===== src/rtl/asi_pkg.sv =====
// Shared types for the AXI slave write/read interfaces.
package asi_pkg;

  typedef enum logic [1:0] {
    FIXED = 2'b00,
    INCR  = 2'b01,
    WRAP  = 2'b10,
    RSVD  = 2'b11
  } burst_e;

  localparam logic [1:0] OKAY   = 2'b00;
  localparam logic [1:0] EXOKAY = 2'b01;
  localparam logic [1:0] SLVERR = 2'b10;
  localparam logic [1:0] DECERR = 2'b11;

  typedef enum logic {
    IDLE  = 1'b0,
    BURST = 1'b1
  } st_e;

endpackage


===== src/rtl/sfifo.sv =====
// Synchronous FIFO, depth 2**AW; pushes when full and pops when empty are ignored.
module sfifo #(
  parameter int AW = 2,
  parameter int DW = 8
) (
  input  logic          clk_i,
  input  logic          rst_ni,
  input  logic          push_i,
  input  logic [DW-1:0] din_i,
  input  logic          pop_i,
  output logic [DW-1:0] dout_o,
  output logic          full_o,
  output logic          empty_o,
  output logic [AW:0]   cnt_o
);
  localparam int DEPTH = 1 << AW;

  logic [DW-1:0] mem_q [DEPTH];
  logic [AW-1:0] wp_q, rp_q;
  logic [AW:0]   cnt_q;
  logic          do_push, do_pop;

  assign full_o  = (cnt_q == (AW+1)'(DEPTH));
  assign empty_o = (cnt_q == '0);
  assign cnt_o   = cnt_q;
  assign dout_o  = mem_q[rp_q];
  assign do_push = push_i & ~full_o;
  assign do_pop  = pop_i & ~empty_o;

  always_ff @(posedge clk_i or negedge rst_ni) begin
    if (!rst_ni) begin
      wp_q  <= '0;
      rp_q  <= '0;
      cnt_q <= '0;
    end else begin
      if (do_push) wp_q <= wp_q + 1'b1;
      if (do_pop)  rp_q <= rp_q + 1'b1;
      case ({do_push, do_pop})
        2'b10:   cnt_q <= cnt_q + 1'b1;
        2'b01:   cnt_q <= cnt_q - 1'b1;
        default: cnt_q <= cnt_q;
      endcase
    end
  end

  always_ff @(posedge clk_i) begin
    if (do_push) mem_q[wp_q] <= din_i;
  end

endmodule


===== src/rtl/asi_w.sv =====
// AXI slave write interface: buffers AW, walks burst addresses, forwards beats to a
// user port and queues one B response per burst.
module asi_w import asi_pkg::*; #(
  parameter int AXI_DW     = 128,
  parameter int AXI_AW     = 32,
  parameter int AXI_IW     = 8,
  parameter int AXI_LW     = 8,
  parameter int AXI_SW     = 3,
  parameter int AXI_BURSTW = 2,
  parameter int AXI_BRESPW = 2,
  parameter int ASI_AD     = 4,
  parameter int ASI_BD     = 4,
  parameter int AXI_BYTES  = AXI_DW/8,
  parameter int AXI_WSTRBW = AXI_BYTES
) (
  input  logic                  ACLK,
  input  logic                  ARESETn,
  input  logic [AXI_IW-1:0]     AWID,
  input  logic [AXI_AW-1:0]     AWADDR,
  input  logic [AXI_LW-1:0]     AWLEN,
  input  logic [AXI_SW-1:0]     AWSIZE,
  input  logic [AXI_BURSTW-1:0] AWBURST,
  input  logic                  AWVALID,
  output logic                  AWREADY,
  input  logic [AXI_DW-1:0]     WDATA,
  input  logic [AXI_WSTRBW-1:0] WSTRB,
  input  logic                  WLAST,
  input  logic                  WVALID,
  output logic                  WREADY,
  output logic [AXI_IW-1:0]     BID,
  output logic [AXI_BRESPW-1:0] BRESP,
  output logic                  BVALID,
  input  logic                  BREADY,
  output logic [AXI_IW-1:0]     usr_wid,
  output logic [AXI_AW-1:0]     usr_waddr,
  output logic [AXI_DW-1:0]     usr_wdata,
  output logic [AXI_WSTRBW-1:0] usr_wstrb,
  output logic                  usr_wlast,
  output logic                  usr_wvalid,
  input  logic                  usr_wready,
  input  logic                  usr_werr
);
  localparam int AFW   = AXI_IW + AXI_AW + AXI_LW + AXI_SW + AXI_BURSTW;
  localparam int BFW   = AXI_IW + AXI_BRESPW;
  localparam int AAW   = $clog2(ASI_AD);
  localparam int BAW   = $clog2(ASI_BD);
  localparam int SZMAX = $clog2(AXI_BYTES);

  st_e                   state_q;
  logic [AXI_AW-1:0]     addr_q, addr_nxt, bytes, wsz;
  logic [AXI_IW-1:0]     id_q;
  logic [AXI_LW-1:0]     len_q, beat_q;
  logic [AXI_SW-1:0]     size_q;
  logic [AXI_BURSTW-1:0] burst_q;
  logic                  err_q;

  logic [AFW-1:0]        aff_din, aff_dout;
  logic                  aff_full, aff_empty, aff_pop;
  logic [AAW:0]          aff_cnt;
  logic [BFW-1:0]        bff_din, bff_dout;
  logic                  bff_full, bff_empty, bff_push, bff_pop;
  logic [BAW:0]          bff_cnt;

  logic [AXI_IW-1:0]     a_id, bh_id;
  logic [AXI_AW-1:0]     a_addr;
  logic [AXI_LW-1:0]     a_len;
  logic [AXI_SW-1:0]     a_size;
  logic [AXI_BURSTW-1:0] a_burst;
  logic [AXI_BRESPW-1:0] bh_resp;

  logic busy, hs, last, last_hs, err_fin, bslot, start, start_err;
  int   b_used;

  assign aff_din = {AWID, AWADDR, AWLEN, AWSIZE, AWBURST};
  assign {a_id, a_addr, a_len, a_size, a_burst} = aff_dout;

  sfifo #(.AW(AAW), .DW(AFW)) u_aff (
    .clk_i(ACLK), .rst_ni(ARESETn),
    .push_i(AWVALID & AWREADY), .din_i(aff_din), .pop_i(aff_pop),
    .dout_o(aff_dout), .full_o(aff_full), .empty_o(aff_empty), .cnt_o(aff_cnt)
  );

  sfifo #(.AW(BAW), .DW(BFW)) u_bff (
    .clk_i(ACLK), .rst_ni(ARESETn),
    .push_i(bff_push), .din_i(bff_din), .pop_i(bff_pop),
    .dout_o(bff_dout), .full_o(bff_full), .empty_o(bff_empty), .cnt_o(bff_cnt)
  );

  assign AWREADY    = ARESETn & ~aff_full;
  assign busy       = (state_q == BURST);
  assign usr_wvalid = busy & WVALID;
  assign WREADY     = busy & usr_wready;
  assign usr_wdata  = WDATA;
  assign usr_wstrb  = WSTRB;
  assign last       = busy & (beat_q == len_q);
  assign usr_wlast  = last;
  assign usr_waddr  = addr_q;
  assign usr_wid    = id_q;

  assign hs      = busy & WVALID & usr_wready;
  assign last_hs = hs & last;
  assign err_fin = err_q | (WLAST != last) | usr_werr;

  // The burst finishing this cycle already owns one B slot, so count it as used.
  assign b_used = 32'(bff_cnt) + 32'(last_hs);
  assign bslot  = (b_used < ASI_BD);
  assign start  = (~busy | last_hs) & (aff_cnt != '0) & bslot;
  assign aff_pop = start & ~aff_empty;

  assign start_err = (a_burst == RSVD) || (32'(a_size) > SZMAX) ||
                     ((a_burst == WRAP) && !(a_len inside {1, 3, 7, 15}));

  always_comb begin
    bytes = AXI_AW'(1) << size_q;
    wsz   = (AXI_AW'(len_q) + AXI_AW'(1)) * bytes;
    case (burst_q)
      FIXED:   addr_nxt = addr_q;
      WRAP:    addr_nxt = (addr_q & ~(wsz - 1'b1)) | ((addr_q + bytes) & (wsz - 1'b1));
      default: addr_nxt = addr_q + bytes;
    endcase
  end

  assign bff_push = last_hs & ~bff_full;
  assign bff_din  = {id_q, err_fin ? SLVERR : OKAY};
  assign bff_pop  = BVALID & BREADY;
  assign BVALID   = ~bff_empty;
  assign {bh_id, bh_resp} = bff_dout;
  assign BID      = BVALID ? bh_id : '0;
  assign BRESP    = BVALID ? bh_resp : '0;

  always_ff @(posedge ACLK or negedge ARESETn) begin
    if (!ARESETn) begin
      state_q <= IDLE;
      addr_q  <= '0;
      id_q    <= '0;
      len_q   <= '0;
      size_q  <= '0;
      burst_q <= '0;
      beat_q  <= '0;
      err_q   <= 1'b0;
    end else if (start) begin
      state_q <= BURST;
      addr_q  <= a_addr;
      id_q    <= a_id;
      len_q   <= a_len;
      size_q  <= a_size;
      burst_q <= a_burst;
      beat_q  <= '0;
      err_q   <= start_err;
    end else if (last_hs) begin
      state_q <= IDLE;
    end else if (hs) begin
      beat_q  <= beat_q + 1'b1;
      addr_q  <= addr_nxt;
      err_q   <= err_fin;
    end
  end

endmodule


===== config.mk =====
export PLATFORM = ihp-sg13g2
export DESIGN_NAME = asi_w
export DESIGN_NICKNAME = d
export VERILOG_FILES = /design/src/rtl/asi_pkg.sv /design/src/rtl/sfifo.sv /design/src/rtl/asi_w.sv
export SDC_FILE = /design/constraint.sdc
export NUM_CORES = 1
export LEC_CHECK = 0
export CORE_ASPECT_RATIO = 1.1
export CORE_MARGIN = 25
export CORE_UTILIZATION = 50
export CTS_BUF_LIST = sg13g2_buf_16
export CTS_CLUSTER_DIAMETER = 80
export DETAILED_ROUTE_END_ITERATION = 8
export DONT_BUFFER_PORTS = 1
export PLACE_DENSITY_LB_ADDON = 0.1
export SLEW_MARGIN = 0
export SYNTH_ARGS = -nofsm -noshare
export SYNTH_HDL_FRONTEND = slang
export SYNTH_SLANG_ARGS = --single-unit

===== constraint.sdc =====
create_clock -name ACLK -period 3.5 [get_ports ACLK]
set_input_delay 0.35 -clock ACLK [delete_from_list [all_inputs] [get_ports ACLK]]
set_output_delay 0.35 -clock ACLK [all_outputs]
set_load 0.01 [all_outputs]

# Yosys cells after proc, flatten, opt, wreduce, memory -nomap -nowiden
# Memory sizes are Yosys's and may differ from the RTL's.
# Index checks and enable logic that the tools add are counted.
[classes]
n_shift = 1
mul = 1
order_cmp = 2
n_mux = 21
reduce_logical = 15
addsub = 13
bitwise_logic = 28
eq_ne = 17
[ops]
columns = ["cell", "count"]
rows = [
  ["32-bit 2-to-1 mux", 3],
  ["32-bit bitwise AND", 2],
  ["32-bit case mux with 2 select lines", 1],
  ["32-bit adder", 1],
  ["9-bit by 32-bit multiplier with 32-bit output", 1],
  ["8-bit 2-to-1 mux", 4],
  ["32-bit NOT", 1],
  ["32-bit bitwise OR", 1],
  ["1-bit by 3-bit left shift with 32-bit output (first input constant)", 1],
  ["32-bit by 1-bit subtractor with 32-bit output (second input constant)", 1],
  ["1-bit bitwise AND", 16],
  ["3-bit case mux with 2 select lines", 2],
  ["2-bit == test (second input constant)", 5],
  ["8-bit by 1-bit adder with 9-bit output (second input constant)", 1],
  ["1-bit 2-to-1 mux", 9],
  ["2-bit by 1-bit adder with 2-bit output (second input constant)", 4],
  ["8-bit by 1-bit adder with 8-bit output (second input constant)", 1],
  ["8-bit by 1-bit == test with 1-bit output (second input constant)", 1],
  ["8-bit by 2-bit == test with 1-bit output (second input constant)", 1],
  ["8-bit by 3-bit == test with 1-bit output (second input constant)", 1],
  ["8-bit by 4-bit == test with 1-bit output (second input constant)", 1],
  ["8-bit == test", 1],
  ["2-bit nonzero test", 4],
  ["3-bit by 1-bit adder with 3-bit output (second input constant)", 2],
  ["21 further kinds", 33],
]
[totals]
ff_bits = 77
inputBits = 205
mem_count = 2
mem_bits_rw = 252
out_inout_bits = 199
[mem_list]
columns = ["name", "words", "width", "rd", "rd_clocked_by_memory_dff", "wr", "line", "source"]
rows = [
  ["u_aff.mem_q", 4, 53, 1, 0, 1, "sfifo.sv:18", "logic [DW-1:0] mem_q [DEPTH];"],
  ["u_bff.mem_q", 4, 10, 1, 0, 1, "sfifo.sv:18", ""],
]

# Logic depth before layout (Yosys ltp)
# Gate-level depths: netlist of the first run.
[depth]
depth_word = 10
ltp_mapped = 20

# Modules after synthesis
# Synthesis of the first run repeated with hierarchy kept, for this count alone.
[unflattened]
cells_unflattened = 1722
area_unflattened_um2 = 34220.7
[by_module_without_submodules]
columns = ["module", "cells_per_inst", "seq_area_each_um2", "area_per_inst_um2", "n_inst"]
rows = [
  ["sfifo at u_aff", 565, 10728.5, 18225.6, 1],
  ["asi_w", 1013, 3086.3, 12028.8, 1],
  ["sfifo at u_bff", 144, 2302.5, 3966.3, 1],
]

# Worst setup path before layout of the first run
# No wires, ideal clock.
[synth_timing]
path_kind = "reg-to-reg"
start = "reg len_q[1]"
end = "reg addr_q[12] (netlist: usr_waddr[12])"
setup_time_ns = 0.119
path_buffers = 5
stages_incl_launch_ff = 19
period_less_slack_ns = 2.309
setup_slack_ns = 1.191
arrival_time_ns = 2.190
path_cell_list = "dfrbpq_1 -> buf_16 -> and4_1 -> buf_8 -> buf_16 -> nand2_2 -> a221oi_1 -> and4_1 -> o21ai_1 -> nor3_1 -> nor2_1 -> a221oi_1 -> buf_4 -> o21ai_1 -> buf_4 -> a21o_1 -> nand4_1 -> mux2_1 -> a21o_1"
[synth_between]
elab_chain_cells = 10
elab_cells_between_ends = 23
[synth_lines]
columns = ["item", "line", "source"]
rows = [
  ["start: declaration", "asi_w.sv:52", "logic [AXI_LW-1:0] len_q, beat_q;"],
  ["start signal: assignment", "asi_w.sv:145", "len_q <= a_len;"],
  ["8-bit by 1-bit adder with 9-bit output", "asi_w.sv:115", "wsz = (AXI_AW'(len_q) + AXI_AW'(1)) * bytes;"],
  ["9-bit by 32-bit multiplier with 32-bit output", "asi_w.sv:115", ""],
  ["32-bit by 1-bit subtractor with 32-bit output", "asi_w.sv:118", "WRAP: addr_nxt = (addr_q & ~(wsz - 1'b1)) | ((addr_q + bytes) & (wsz - 1'b1));"],
  ["32-bit NOT", "asi_w.sv:118", ""],
  ["32-bit bitwise AND", "asi_w.sv:118", ""],
  ["32-bit bitwise OR", "asi_w.sv:118", ""],
  ["32-bit case mux with 2 select lines", "asi_w.sv:116", "case (burst_q)"],
  ["32-bit 2-to-1 mux", "asi_w.sv:152", "end else if (hs) begin"],
  ["32-bit 2-to-1 mux", "asi_w.sv:150", "end else if (last_hs) begin"],
  ["32-bit 2-to-1 mux", "asi_w.sv:141", "end else if (start) begin"],
  ["end signal: assignment", "asi_w.sv:143", "addr_q <= a_addr;"],
  ["end signal: assignment", "asi_w.sv:154", "addr_q <= addr_nxt;"],
  ["end: declaration", "asi_w.sv:50", "logic [AXI_AW-1:0] addr_q, addr_nxt, bytes, wsz;"],
]
# Several ways; a longest one is shown, not always the timed one. The select of a mux whose other input is x is not followed.
# A chain may end at the register's enable or synchronous reset.

# Worst setup path after layout of the first run
[layout_timing]
start = "reg len_q[3]"
end = "reg addr_q[12] (netlist: usr_waddr[12])"
# The elaborated chain is that of the path after synthesis.

==> flow_results.org, run 1 <==
** Synthesis
- Flop and latch count out of synthesis :: 325
- Among all cell types in the netlist, the one instantiated most often is sg13g2_dfrbpq_1.
- Share of Yosys cell area claimed by the top area cell type :: 0.476
- Sequential fraction of the synthesis area :: 0.476
- Mean cell area of the mapped netlist :: 19.2 um2
- Post-synthesis cell count :: 1741
- The cell area that synthesis handed to floorplanning was 33500 um2.
- Most frequent cells after synthesis :: 325 x sg13g2_dfrbpq_1, 277 x sg13g2_mux2_1, 262 x sg13g2_buf_1
- The biggest area contributor in the post-synthesis netlist is sg13g2_dfrbpq_1.
- YS warnings :: 1
- For this run, the leading register cell type out of synthesis is sg13g2_dfrbpq_1.
- By area the synthesized netlist is led by sg13g2_dfrbpq_1 48%, sg13g2_mux2_1 15%, sg13g2_mux4_1 7.1%.
- Synthesis instantiated 40 different standard cells from the library.

** Clocking
- The number of hold buffers added after CTS was 0.
- Clock-pin slew was measured on the worst setup and hold paths at 0.02 ns.
- Number of buffers created by CTS :: 51
- Setup repair bufs after CTS :: 0
- Gates resized, CTS repair :: 0
- Buffers from clock root to sink, at most :: 3
- The later pin in the worst-skew pair is clocked with a latency of 0.27 ns.
- The clock tree synthesis step divided the H-tree into 3 levels.
- Clock tree synthesis selected as its root buffer the cell sg13g2_buf_16.
- For this design, the sink count on the clock tree is 325.
- TritonCTS built the clock tree.

** Drt
- DRC Markers :: 0
- In this run, the number of DRC markers left after iteration 0 of detailed routing was 568.
- Antenna Violating Nets Remaining :: 0
- Wire per inst :: 35.6 um
- Total vias in the final route :: 12.4k
- Drt total wl :: 66000 um
- Total iterations of the first detailed-routing run :: 4
- In the routed layout, each cell is associated on average with a via count of 6.67.

** Timing
- For the pin with the worst max-slew slack, the measured transition is 0.475 ns.
- The max-fanout violation count is 0.
- Derived from the worst setup path, the maximum achievable clock frequency is 327 MHz.
- On the final layout, the worst clock skew is 0.00737 ns.
- Final-report setup violation count :: 0
- In this run the tightest slew margin relative to its limit is 0.811.
- Hold Fails Final Rpt :: 0
- Final Cycle Share :: 0.874
- Setup repair after global routing left no endpoint under its margin.
- After layout, the minimum clock period comes to 3.06 ns.
- The final max-slew violation count came to 0.
- Setup TNS after final layout :: 0 ns

** Layout
- The number of antenna diodes in the final layout is 0.
- Excluding fillers, the count of instances in the completed layout stands at 1852.
- The filler cells instantiated in the layout total 3474.
- Measured on the finished design, the core utilization comes to 0.546.
- After routing the design area is 36000 um2.
- Relative to the synthesized area, the layout overhead comes to 7.57%.
- In the final design database the tool counted 2050 nets.
- Fraction of final layout cells with drive strength greater than 1 :: 0.0437

** Power and ir drop
- The share of total power dissipated in the clock network is 0.214.
- Of the total power, registers draw 0.494.
- Power consumption :: 16.6 mW
- The worst-case IR drop observed on VDD is 0.00517 V.
- Internal cell power :: 12.4 mW
- Leakage power figure :: 2100 nW
- Switching Power :: 4.26 mW
- Of the total power, the share spent switching nets is 0.256.
- For this design the ratio of total power to cell area is 462 nW/um2.
- Share of total power in combinational logic :: 0.292

** Place
- Total of buffers placed on input and output ports :: 0
- RD Place Congestion :: 0.510
- Detailed placement finished with a half-perimeter wire length of 51600 um.
- Number of cells in the design after placement :: 1792
- Placed standard-cell area :: 33300 um2

** Die
- In this run the standard cell core region covers 66000 um2.
- From left edge to right edge, the die measures 297 um.
- Count of boundary I/O pins :: 404
- The die covers 95300 um2.
- For this floorplan the total number of well-tap instances is 0.
- Die Height :: 321 um
- Initial standard-cell utilization of the core :: 0.507
- Number of placement rows :: 71

** Global routing
- Via count of the first global-routing pass :: 13.0k
- Fraction of Metal4 tracks used by global routing :: 0.00562
- Total GRT Usage :: 0.0893
- The layer flagged by global routing as most heavily used is Metal2.
- Overall overflow remaining after global route :: 0
- In the global route stage, Metal2 resource usage came out at 0.214.
- Number of antenna violations at the first check in global routing :: 0
- Entering global routing, the biggest net connects 79 pins.
- Global Route Metal3 Usage :: 0.145
- The first global-routing pass estimated 98200 um of wire.

** Worst hold path
- The min-delay analysis places its worst path in the category input pin to async pin.

** Critical path
- Critical path capture point type :: flop
- Counting cells, the worst reg-to-reg path comes to 14.
- STA classifies the critical path startpoint as a flop.
- Critical path start-end classification :: flop to flop
- Of all nets on the critical path, the largest fanout is 8.
- Data on the critical path is required at its endpoint by 3.65 ns.
- Data arrival, critical path :: 3.21 ns

** Status
- Status :: finished clean

** Run
- Max-cap violations :: 0
==> metrics by stage <==
step | hold slack (ns) | worst slack, ns
after CTS | 0.148 | 0.506
after floorplan | 0.274 | 1.19
after detailed placement | 0.295 | 0.550
after global routing | 0.145 | 0.215
final | 0.196 | 0.440
after global placement | 0.286 | 0.572
==> sequential cells by signal (all words and copies together) (netlist names) <==
signal       cells
u_aff.wp_q       2
u_bff.rp_q       2
u_aff.rp_q       2
u_bff.wp_q       2
usr_waddr       32
err_q            1
beat_q           8
len_q            8
burst_q          2
size_q           3
u_aff.mem_q    212
u_aff.cnt_o      3
u_bff.mem_q     36
busy             1
usr_wid          8
u_bff.cnt_o      3
==> area by class of cell <==
| class | instances | area (um2) | area share |
|---|---|---|---|
| Sequential cell | 325 | 15900 | 0.442 |
| Multi-Input combinational cell | 1056 | 14500 | 0.402 |
| Clock buffer | 58 | 2630 | 0.0731 |
| Tie cell | 249 | 1810 | 0.0502 |
| Timing Repair Buffer | 131 | 971 | 0.0270 |
| Inverter | 31 | 178 | 0.00494 |
| Clock inverter | 2 | 18.1 | 0.000504 |
==> routing by layer <==
metal | up-vias | wire length, um
Metal1 | 6227 | -
Metal2 | 5785 | 34000
Metal3 | 339 | 29600
Metal4 | 6 | 2260
Metal5 | - | 17
==> path summary, 6_finish.rpt <==
kind / slack [ns] / start / endpoint
worst max register to register: 0.44 / len_q[3] / usr_waddr[12]
max in group asynchronous: 3.21 / ARESETn / usr_waddr[21]
worst min-delay path: 0.20 / ARESETn / u_bff.rp_q[1]
worst max-delay path: 0.44 / len_q[3] / usr_waddr[12]
min in group ACLK: 0.20 / BREADY / u_bff.rp_q[1]
worst min register to register: 0.30 / u_aff.cnt_o[1] / u_aff.cnt_o[1]
==> critical path: stages, from the launching register on <==
cell and delay [ns]:
sg13g2_dfrbpq_1 0.29, sg13g2_buf_1 0.20, sg13g2_and3_1 0.22, sg13g2_nand2_1 0.22, sg13g2_a21oi_2 0.13, sg13g2_nand4_1 0.38, sg13g2_or3_1 0.23, sg13g2_a21oi_1 0.13
sg13g2_xnor2_1 0.15, sg13g2_a221oi_1 0.11, sg13g2_o21ai_1 0.31, sg13g2_a21o_1 0.19, sg13g2_nand4_1 0.11, sg13g2_mux2_1 0.15, sg13g2_a21o_1 0.11
==> cells by family after synthesis <==
logic type | after synthesis | share of synthesized area
AOI/OAI and AO/OA | 219 | 0.0667
xor gates and xnor gates | 70 | 0.0304
buffers and inverters | 358 | 0.0914
DFF | 325 | 0.476
and+or+nand+nor | 428 | 0.115
muxes | 339 | 0.221
other | 2 | 0.000434
==> power groups by stage <==
stage / sequential [mW] / combinational (mW) / clock (mW)
floorplan: 7.80 / 4.40 / 0
global placement: 8.25 / 4.80 / 0
detailed placement: 8.29 / 4.81 / 0
CTS: 8.25 / 4.85 / 3.59
global route: 8.38 / 5.29 / 3.73
finish: 8.22 / 4.86 / 3.56
==> placed cells by master, fill, tap and decap left out, drive strengths merged <==
master,n
or3,8
nor2,83
or2,13
and2,31
xnor2,47
nand3,49
nand4,19
tielo,1
tiehi,248
nor2b,24
buf,189
nand2,95
and3,8
nand2b,18
dfrbpq,325
xor2,23
mux2,277
a21o,25
and4,11
nand3b,16
inv,33
a21oi,63
nor3,39
nor4,14
o21ai,98
mux4,62
a221oi,22
a22oi,11
No activity file was read; power rests on OpenSTA's default activity.
==> run 2: changes to the inputs <==
--- a/config.mk
+++ b/config.mk
@@ -7,8 +7,7 @@
 export LEC_CHECK = 0
 export CORE_ASPECT_RATIO = 1.1
 export CORE_MARGIN = 25
-export CORE_UTILIZATION = 50
-export CTS_BUF_LIST = sg13g2_buf_16
+export CORE_UTILIZATION = 45
 export CTS_CLUSTER_DIAMETER = 80
 export DETAILED_ROUTE_END_ITERATION = 8
 export DONT_BUFFER_PORTS = 1
==> flow_results.org, run 2 (synthesis gave the netlist of run 1 again) <==
** Status
- Status :: finished clean

** Global routing
- The pin count of the biggest net entering global routing was 79 (unchanged).
- Global-route wire length before repair :: 97300 um (-0.86%)
- The Metal4 demand-to-capacity share in global routing is 0.00835 (+0.00273).
- The number of antenna violations at the first check in global routing was 0 (unchanged).
- The via count of the first global-routing pass came to 13.1k (+1.2%).
- Metal2 demand-to-capacity share in global routing :: 0.191 (-0.0231)
- The Metal3 routing resource usage after global routing is 0.128 (-0.0176).
- The total routing resource utilization after global routing came to 0.0799 (-0.00946).
- The overflow left after global routing was 0 (unchanged).
- GR peak layer :: Metal2

** Critical path
- CP Depth :: 14 (unchanged)
- STA classifies the critical path startpoint as a flop.
- Among cell families on the critical path, the largest total delay comes from simple AND/OR/NAND/NOR gates.
- Traced cell by cell, the critical path runs through buf_1 > or3_1 > nor4_1 > a21oi_2 > nand4_1 > or3_1 > a21oi_1 > xnor2_1 > a221oi_1 > o21ai_1 > a21o_1 > nand4_1 > mux2_1 > a21o_1.
- The slowest stage of the critical path is the sg13g2_nand4_1 cell.
- WP data required :: 3.66 ns (about the same)
- Depth of the worst register-to-register path :: 14 (unchanged)
- The critical path is of the flop to flop type.
- Worst reg-to-reg setup slack :: 0.47 ns (+0.03 ns)
- Worst stage delay on the critical path :: 0.41 ns (+0.03 ns)
- STA classifies the critical path endpoint as a flop.
- The worst path buffer plus inverter count came to 1 (unchanged).
- Data arrival, critical path :: 3.19 ns (-0.02 ns)
- The maximum fanout along the worst path came to 8 (unchanged).

** Die
- The core area came to 73500 um2 (+11%).
- The I/O pin total is 404 (unchanged).
- The tap cell instance count is 0 (unchanged).
- Chip Width :: 310 um (+4.5%)
- The area enclosed by the die boundary came to 104000 um2 (+9.3%).
- The initial core utilization was 0.455 (-0.0520).
- Die Height :: 336 um (+4.6%)
- Number of placement rows :: 75 (+5.6%)

** Place
- Placed standard-cell area :: 33400 um2 (about the same)
- RD Place Congestion :: 0.501 (-1.8%)
- Total of buffers placed on input and output ports :: 0 (unchanged)
- The number of cells after detailed placement came to 1792 (unchanged).
- The half-perimeter wire length after placement was 49500 um (-4.1%).

** Clocking
- The TritonCTS buffer count came to 51 (unchanged).
- The clock latency at the later pin of the worst-skew pair came to 0.28 ns (about the same).
- CTS clk-pin slew, worst paths :: 0.03 ns (about the same)
- The number of cells upsized or downsized after cts is 0 (unchanged).
- The quantity of hold-fixing buffers added after cts was 0 (unchanged).
- Setup repair bufs after CTS :: 0 (unchanged)
- Master cell of the clock root buffer :: sg13g2_buf_16
- TritonCTS built the clock tree.
- # H-tree levels :: 3 (unchanged)
- The total clock sinks is 325 (unchanged).
- The number of buffers between clock root and the deepest sink is 3 (unchanged).

** Layout
- Largest register by flop count :: u_aff.mem_q
- The summed area of non-filler cells in the final layout was 36000 um2 (about the same).
- The number of nets in the layout was 2050 (unchanged).
- Count of non-filler cells in the finished layout :: 1852 (unchanged)
- Total area of multi-input combinational cells :: 14500 um2 (unchanged)
- Area delta synth->final :: 7.64% (about the same)
- The fraction of final layout cells sized beyond drive strength 1 was 0.0454 (+0.00162).
- Antenna diode count :: 0 (unchanged)
- Number of flip-flops in the largest register :: 212 (unchanged)
- The library cell used most frequently in the layout, excluding fill and tap cells, is sg13g2_dfrbpq_1.
- Leading cell types in the layout, fill and taps excluded :: 325 x sg13g2_dfrbpq_1, 277 x sg13g2_mux2_1, 248 x sg13g2_tiehi, 120 x sg13g2_buf_1, 98 x sg13g2_o21ai_1
- FILL cells :: 4082 (+18%)
- The sequential cell area in the final layout is 15900 um2 (unchanged).

** Drt
- The number of design-rule violations left by the first detailed-router iteration came to 857 (+51%).
- The routed wire length was 64100 um (-2.8%).
- The via count normalized by instance count is 6.66 (-0.13%).
- The average detailed-routed wire length per instance is 34.6 um (-2.8%).
- The total DRC errors in the routed layout was 0 (unchanged).
- Total iterations of the first detailed-routing run :: 4 (unchanged)
- The total number of vias was 12.3k (-0.13%).
- The remaining number of nets flagged by the antenna check after routing came to 0 (unchanged).

** Timing
- Number of max-fanout violations in the final report :: 0 (unchanged)
- The final critical path time including I/O delays and setup came to 3.03 ns (-0.0265 ns).
- The worst relative slew slack is 0.785 (-0.0258).
- Setup repair after global routing left no endpoint under its margin.
- Clock Skew :: 0.00805 ns (+0.000675 ns)
- Final Cycle Share :: 0.867 (-0.00757)
- The final-report setup violation count came to 0 (unchanged).
- The maximum frequency from static timing analysis is 330 MHz (+0.87%).
- The hold violation total from the final report came to 0 (unchanged).
- The final max-slew violation count came to 0 (unchanged).
- The worst-margin pin slew came to 0.540 ns (+0.0648 ns).
- Setup TNS after final layout :: 0 ns (unchanged)

** Run
- Max-cap violations :: 0 (unchanged)

** Power and ir drop
- VDD IR-drop max :: 0.00526 V (+1.6%)
- The leakage component of the power was 2570 nW (+22%).
- The total power divided by cell area came to 462 nW/um2 (about the same).

** Worst hold path
- Min-Delay Path Class :: input pin to async pin
[run 2: cell types whose count changed in the layout (fill, tap and decap cells not counted), sizes merged]
cell | previous run | this run
inv | 33 | 32
buf | 189 | 190
[run 2: stage by stage]
stage                util  power [mW]  hold WS, ns  setup slack, ns
CTS                 0.490        16.7        0.146            0.472
finish              0.490        16.7        0.196            0.466
global route        0.490        17.5        0.126            0.194
detailed placement  0.454        13.1        0.299            0.515
global placement    0.454        13.1        0.299            0.516
floorplan               -        12.2        0.274             1.19
[run 2: final cells by class]
class | instances | area share
clock buffer | 59 | 0.0737
timing repair buffer | 131 | 0.0273
inverter | 31 | 0.00494
clock inverter | 1 | 0.000201
tie | 249 | 0.0502
sequential | 325 | 0.442
multi-input combinational | 1056 | 0.402
[run 2: per-layer routing]
metal   wire [um]  part of all wire
Metal2      32400              0.51
Metal3      28600              0.45
Metal4       3010             0.047
Metal5         70            0.0011
[run 2: power breakdown]
part | internal [mW] | switching [mW]
sequential | 7.35 | 0.815
clock | 2.43 | 1.16
combinational | 2.62 | 2.29
[run 2: worst paths after layout]
kind | end | start
min in group ACLK | u_aff.mem_q[2][35] | AWADDR[22]
setup / recovery | usr_waddr[12] | size_q[2]
max in group asynchronous | u_bff.rp_q[1] | ARESETn
hold / removal | usr_waddr[14] | ARESETn
setup reg to reg | usr_waddr[12] | size_q[2]
hold reg to reg | u_aff.cnt_o[1] | u_aff.cnt_o[1]
==> run 3: changes to the inputs <==
--- a/config.mk
+++ b/config.mk
@@ -5,6 +5,7 @@
 export SDC_FILE = /design/constraint.sdc
 export NUM_CORES = 1
 export LEC_CHECK = 0
+export ABC_CLOCK_PERIOD_IN_PS = 3200
 export CORE_ASPECT_RATIO = 1.1
 export CORE_MARGIN = 25
 export CORE_UTILIZATION = 45
==> constraint.sdc (replaced) <==
create_clock -name ACLK -period 3.2 [get_ports ACLK]
set_input_delay 0.32 -clock ACLK [delete_from_list [all_inputs] [get_ports ACLK]]
set_output_delay 0.32 -clock ACLK [all_outputs]
set_load 0.01 [all_outputs]
==> flow_results.org, run 3 (synthesis gave the netlist of run 1 again) <==
** Status
- The flow ran to the end, and the final reports show no timing, DRC or antenna violations.

** Layout
- The sequential cell area in the final layout was 15900 um2 (unchanged).
- The number of flip-flops in the largest register was 212 (unchanged).
- The area growth from synthesis to layout is 7.86%.
- The number of filler cells placed in the layout is 4038 (-1.1%).
- Ranked by flip-flop count, first place goes to u_aff.mem_q.
- Leading cell types in the layout, fill and taps excluded :: 325 x sg13g2_dfrbpq_1, 277 x sg13g2_mux2_1, 248 x sg13g2_tiehi, 135 x sg13g2_buf_1, 98 x sg13g2_o21ai_1
- Total area of multi-input combinational cells :: 14500 um2 (unchanged)
- Fraction of final layout cells with drive strength greater than 1 :: 0.0424 (-0.00293)
- Total Nets Final :: 2060 (+0.49%)
- Antenna diode count :: 0 (unchanged)
- Leaving out fill and tap cells, the most frequent cell in the layout is sg13g2_dfrbpq_1.

** Die
- The initial core utilization came to 0.455 (unchanged).
- The vertical die dimension is 336 um (unchanged).
- The area enclosed by the die boundary was 104000 um2 (unchanged).
- The I/O pin total came to 404 (unchanged).
- The tap cell instance count was 0 (unchanged).
- Placeable core region :: 73500 um2 (unchanged)
- The width of the die is 310 um (unchanged).
- Number of placement rows :: 75 (unchanged)

** Global routing
- The pin count of the biggest net entering global routing was 79 (unchanged).
- The number of antenna violations at the first check in global routing is 0 (unchanged).
- The overflow left after global routing was 0 (unchanged).
- The global-route wire length before repair was 96200 um (-1.1%).
- The total routing resource utilization after global routing came to 0.0793 (-0.000578).
- Via count of the first global-routing pass :: 12.9k (-1.5%)

** Drt
- The length of routed Metal3 wiring came to 28400 um (-0.58%).
- The total number of vias was 12.3k (-0.11%).
- The highest metal layer carrying signal wires in the routed design is Metal5.
- Antenna Violating Nets Remaining :: 0 (unchanged)
- The number of design-rule violations left by the first detailed-router iteration is 712 (-17%).
- The number of search-and-repair iterations in the first detailed-routing pass was 5 (+1).
- The total DRC errors in the routed layout is 0 (unchanged).
- Drt total wl :: 63700 um (-0.59%)
- Routed vias/inst :: 6.62 (-0.65%)
- Metal2 routed wirelength after detailed routing :: 32500 um (+0.17%)
- The detailed-routed wire length on Metal4 came to 2790 um (-7.3%).
- The average detailed-routed wire length per instance was 34.2 um (-1.1%).

** Timing
- Setup TNS after final layout :: 0 ns (unchanged)
- Setup repair after global routing left no endpoint under its margin.
- Final-report setup violation count :: 0 (unchanged)
- The maximum frequency from static timing analysis is 343 MHz (+4.2%).
- Hold_ws :: 0.166 ns (-0.0296 ns)
- Tmin final :: 2.91 ns (-0.121 ns)
- The worst-margin pin slew is 0.483 ns (-0.0570 ns).
- The max-fanout violation count was 0 (unchanged).
- The worst clock skew came to 0.00468 ns (-0.00337 ns).
- Final Cycle Share :: 0.910 (+0.0435)
- The hold violation total from the final report was 0 (unchanged).
- Remaining max-slew budget at the tightest pin :: 0.808 (+0.0227)
- Final max-slew violation count :: 0 (unchanged)

** Place
- The count of input and output buffers was 0 (unchanged).
- The half-perimeter wire length after placement was 49400 um (-0.23%).
- RD Place Congestion :: 0.489 (-2.3%)

** Clocking
- Buffers from clock root to sink, at most :: 3 (unchanged)
- Total clock sinks :: 325 (unchanged)
- # H-tree levels :: 3 (unchanged)
- The quantity of hold-fixing buffers added after cts was 0 (unchanged).
- Master cell of the clock root buffer :: sg13g2_buf_16
- CTS clk-pin slew, worst paths :: 0.02 ns (about the same)
- Setup repair bufs after CTS :: 0 (unchanged)
- The TritonCTS buffer count was 51 (unchanged).
- Insertion delay of the later-clocked pin in the worst-skew pair :: 0.28 ns (about the same)
- TritonCTS clock tree :: built
- Gates resized, CTS repair :: 0 (unchanged)

** Critical path
- In this run the critical register-to-register path is launched from len_q[2].
- The critical path in this run is classified as flop to flop.
- The critical path starts at len_q[2].
- The maximum fanout along the worst path is 8 (unchanged).
- STA classifies the critical path startpoint as a flop.
- Critical path capture point type :: flop
- WP data required :: 3.36 ns (-0.30 ns)
- The critical path data arrival time is 3.07 ns (-0.12 ns).

** Run
- Max-cap violations :: 0 (unchanged)

** Worst hold path
- The worst hold path belongs to the class input pin to async pin.

** Power and ir drop
- The net switching power is 4.63 mW (+8.6%).
- Share of total power in combinational logic :: 0.293 (about the same)
- The part of the total power dissipated in the clock network is 0.217 (+0.002).
- The internal cell power was 13.6 mW (+9.6%).
- VDD IR-drop max :: 0.00679 V (+29%)
- Leakage power figure :: 2570 nW (+0.14%)
- The fraction of power spent switching nets was 0.254 (-0.00166).
- Power per standard cell area :: 504 nW/um2 (+9.1%)
- The part of the power in registers was 0.491 (about the same).
==> run 3: cell types whose count changed in the layout (fill, tap and decap cells not counted) <==
cell          before  now
sg13g2_buf_2       9    5
sg13g2_buf_1     120  135
sg13g2_buf_8       1    2
sg13g2_buf_4       2    1
sg13g2_inv_2       3    2
==> run 3: path summary, 6_finish.rpt <==
path | end | slack (ns) | cells past startpoint
max | usr_waddr[12] | 0.29 | 15
min | usr_waddr[14] | 0.17 | 0
min in group ACLK | u_bff.rp_q[1] | 0.17 | 2
max reg2reg | usr_waddr[12] | 0.29 | 15
max in group asynchronous | u_bff.cnt_o[0] | 2.93 | 0
min reg2reg | u_bff.rp_q[1] | 0.30 | 1
==> run 3: layout make-up <==
cell class / count / share of cell area
clock buffer: 60 / 0.0742
sequential: 325 / 0.441
timing repair buffer: 141 / 0.0288
inverter: 31 / 0.00493
tie: 249 / 0.0501
multi-input combinational: 1056 / 0.401
==> run 3: stage by stage <==
| step | power [mW] | setup WS (ns) | util | instance area [um2] | cells |
|---|---|---|---|---|---|
| after floorplan | 13.3 | 0.891 | - | 35300 | 1988 |
| after global placement | 14.3 | 0.343 | 0.455 | 33400 | 1802 |
| after detailed placement | 14.3 | 0.341 | 0.455 | 33400 | 1802 |
| after CTS | 18.3 | 0.324 | 0.491 | 36100 | 1862 |
| after global routing | 19.1 | 0.0929 | 0.491 | 36100 | 1862 |
| final | 18.2 | 0.287 | 0.491 | 36100 | 1862 |
==> run 3: per-layer routing <==
layer,vias up,global-route usage
Metal1,6233,-
Metal2,5732,0.190
Metal3,354,0.126
Metal4,8,0.00909
Metal5,-,0
==> run 3: power groups by stage <==
stage / Clock (mW) / Sequential [mW] / Combinational (mW)
3_3_place_gp: 0 / 8.99 / 5.30
4_1_cts: 3.99 / 8.98 / 5.37
3_5_place_dp: 0 / 9.02 / 5.33
2_1_floorplan: 0 / 8.53 / 4.81
5_1_grt: 4.15 / 9.13 / 5.86
6_report: 3.94 / 8.93 / 5.33
==> run 3: worst max-delay path, stage by stage, from the launching register on <==
cell             delay [ns]
sg13g2_dfrbpq_1        0.24
sg13g2_nand4_1         0.10
sg13g2_buf_1           0.16
sg13g2_buf_1           0.14
sg13g2_o21ai_1         0.10
sg13g2_a221oi_1        0.31
sg13g2_nand2_1         0.28
sg13g2_xnor2_1         0.17
sg13g2_nor3_1          0.17
sg13g2_nor2_1          0.08
sg13g2_a221oi_1        0.28
sg13g2_o21ai_1         0.26
sg13g2_nand3_1         0.09
sg13g2_nand4_1         0.14
sg13g2_mux2_1          0.15
sg13g2_a21o_1          0.10
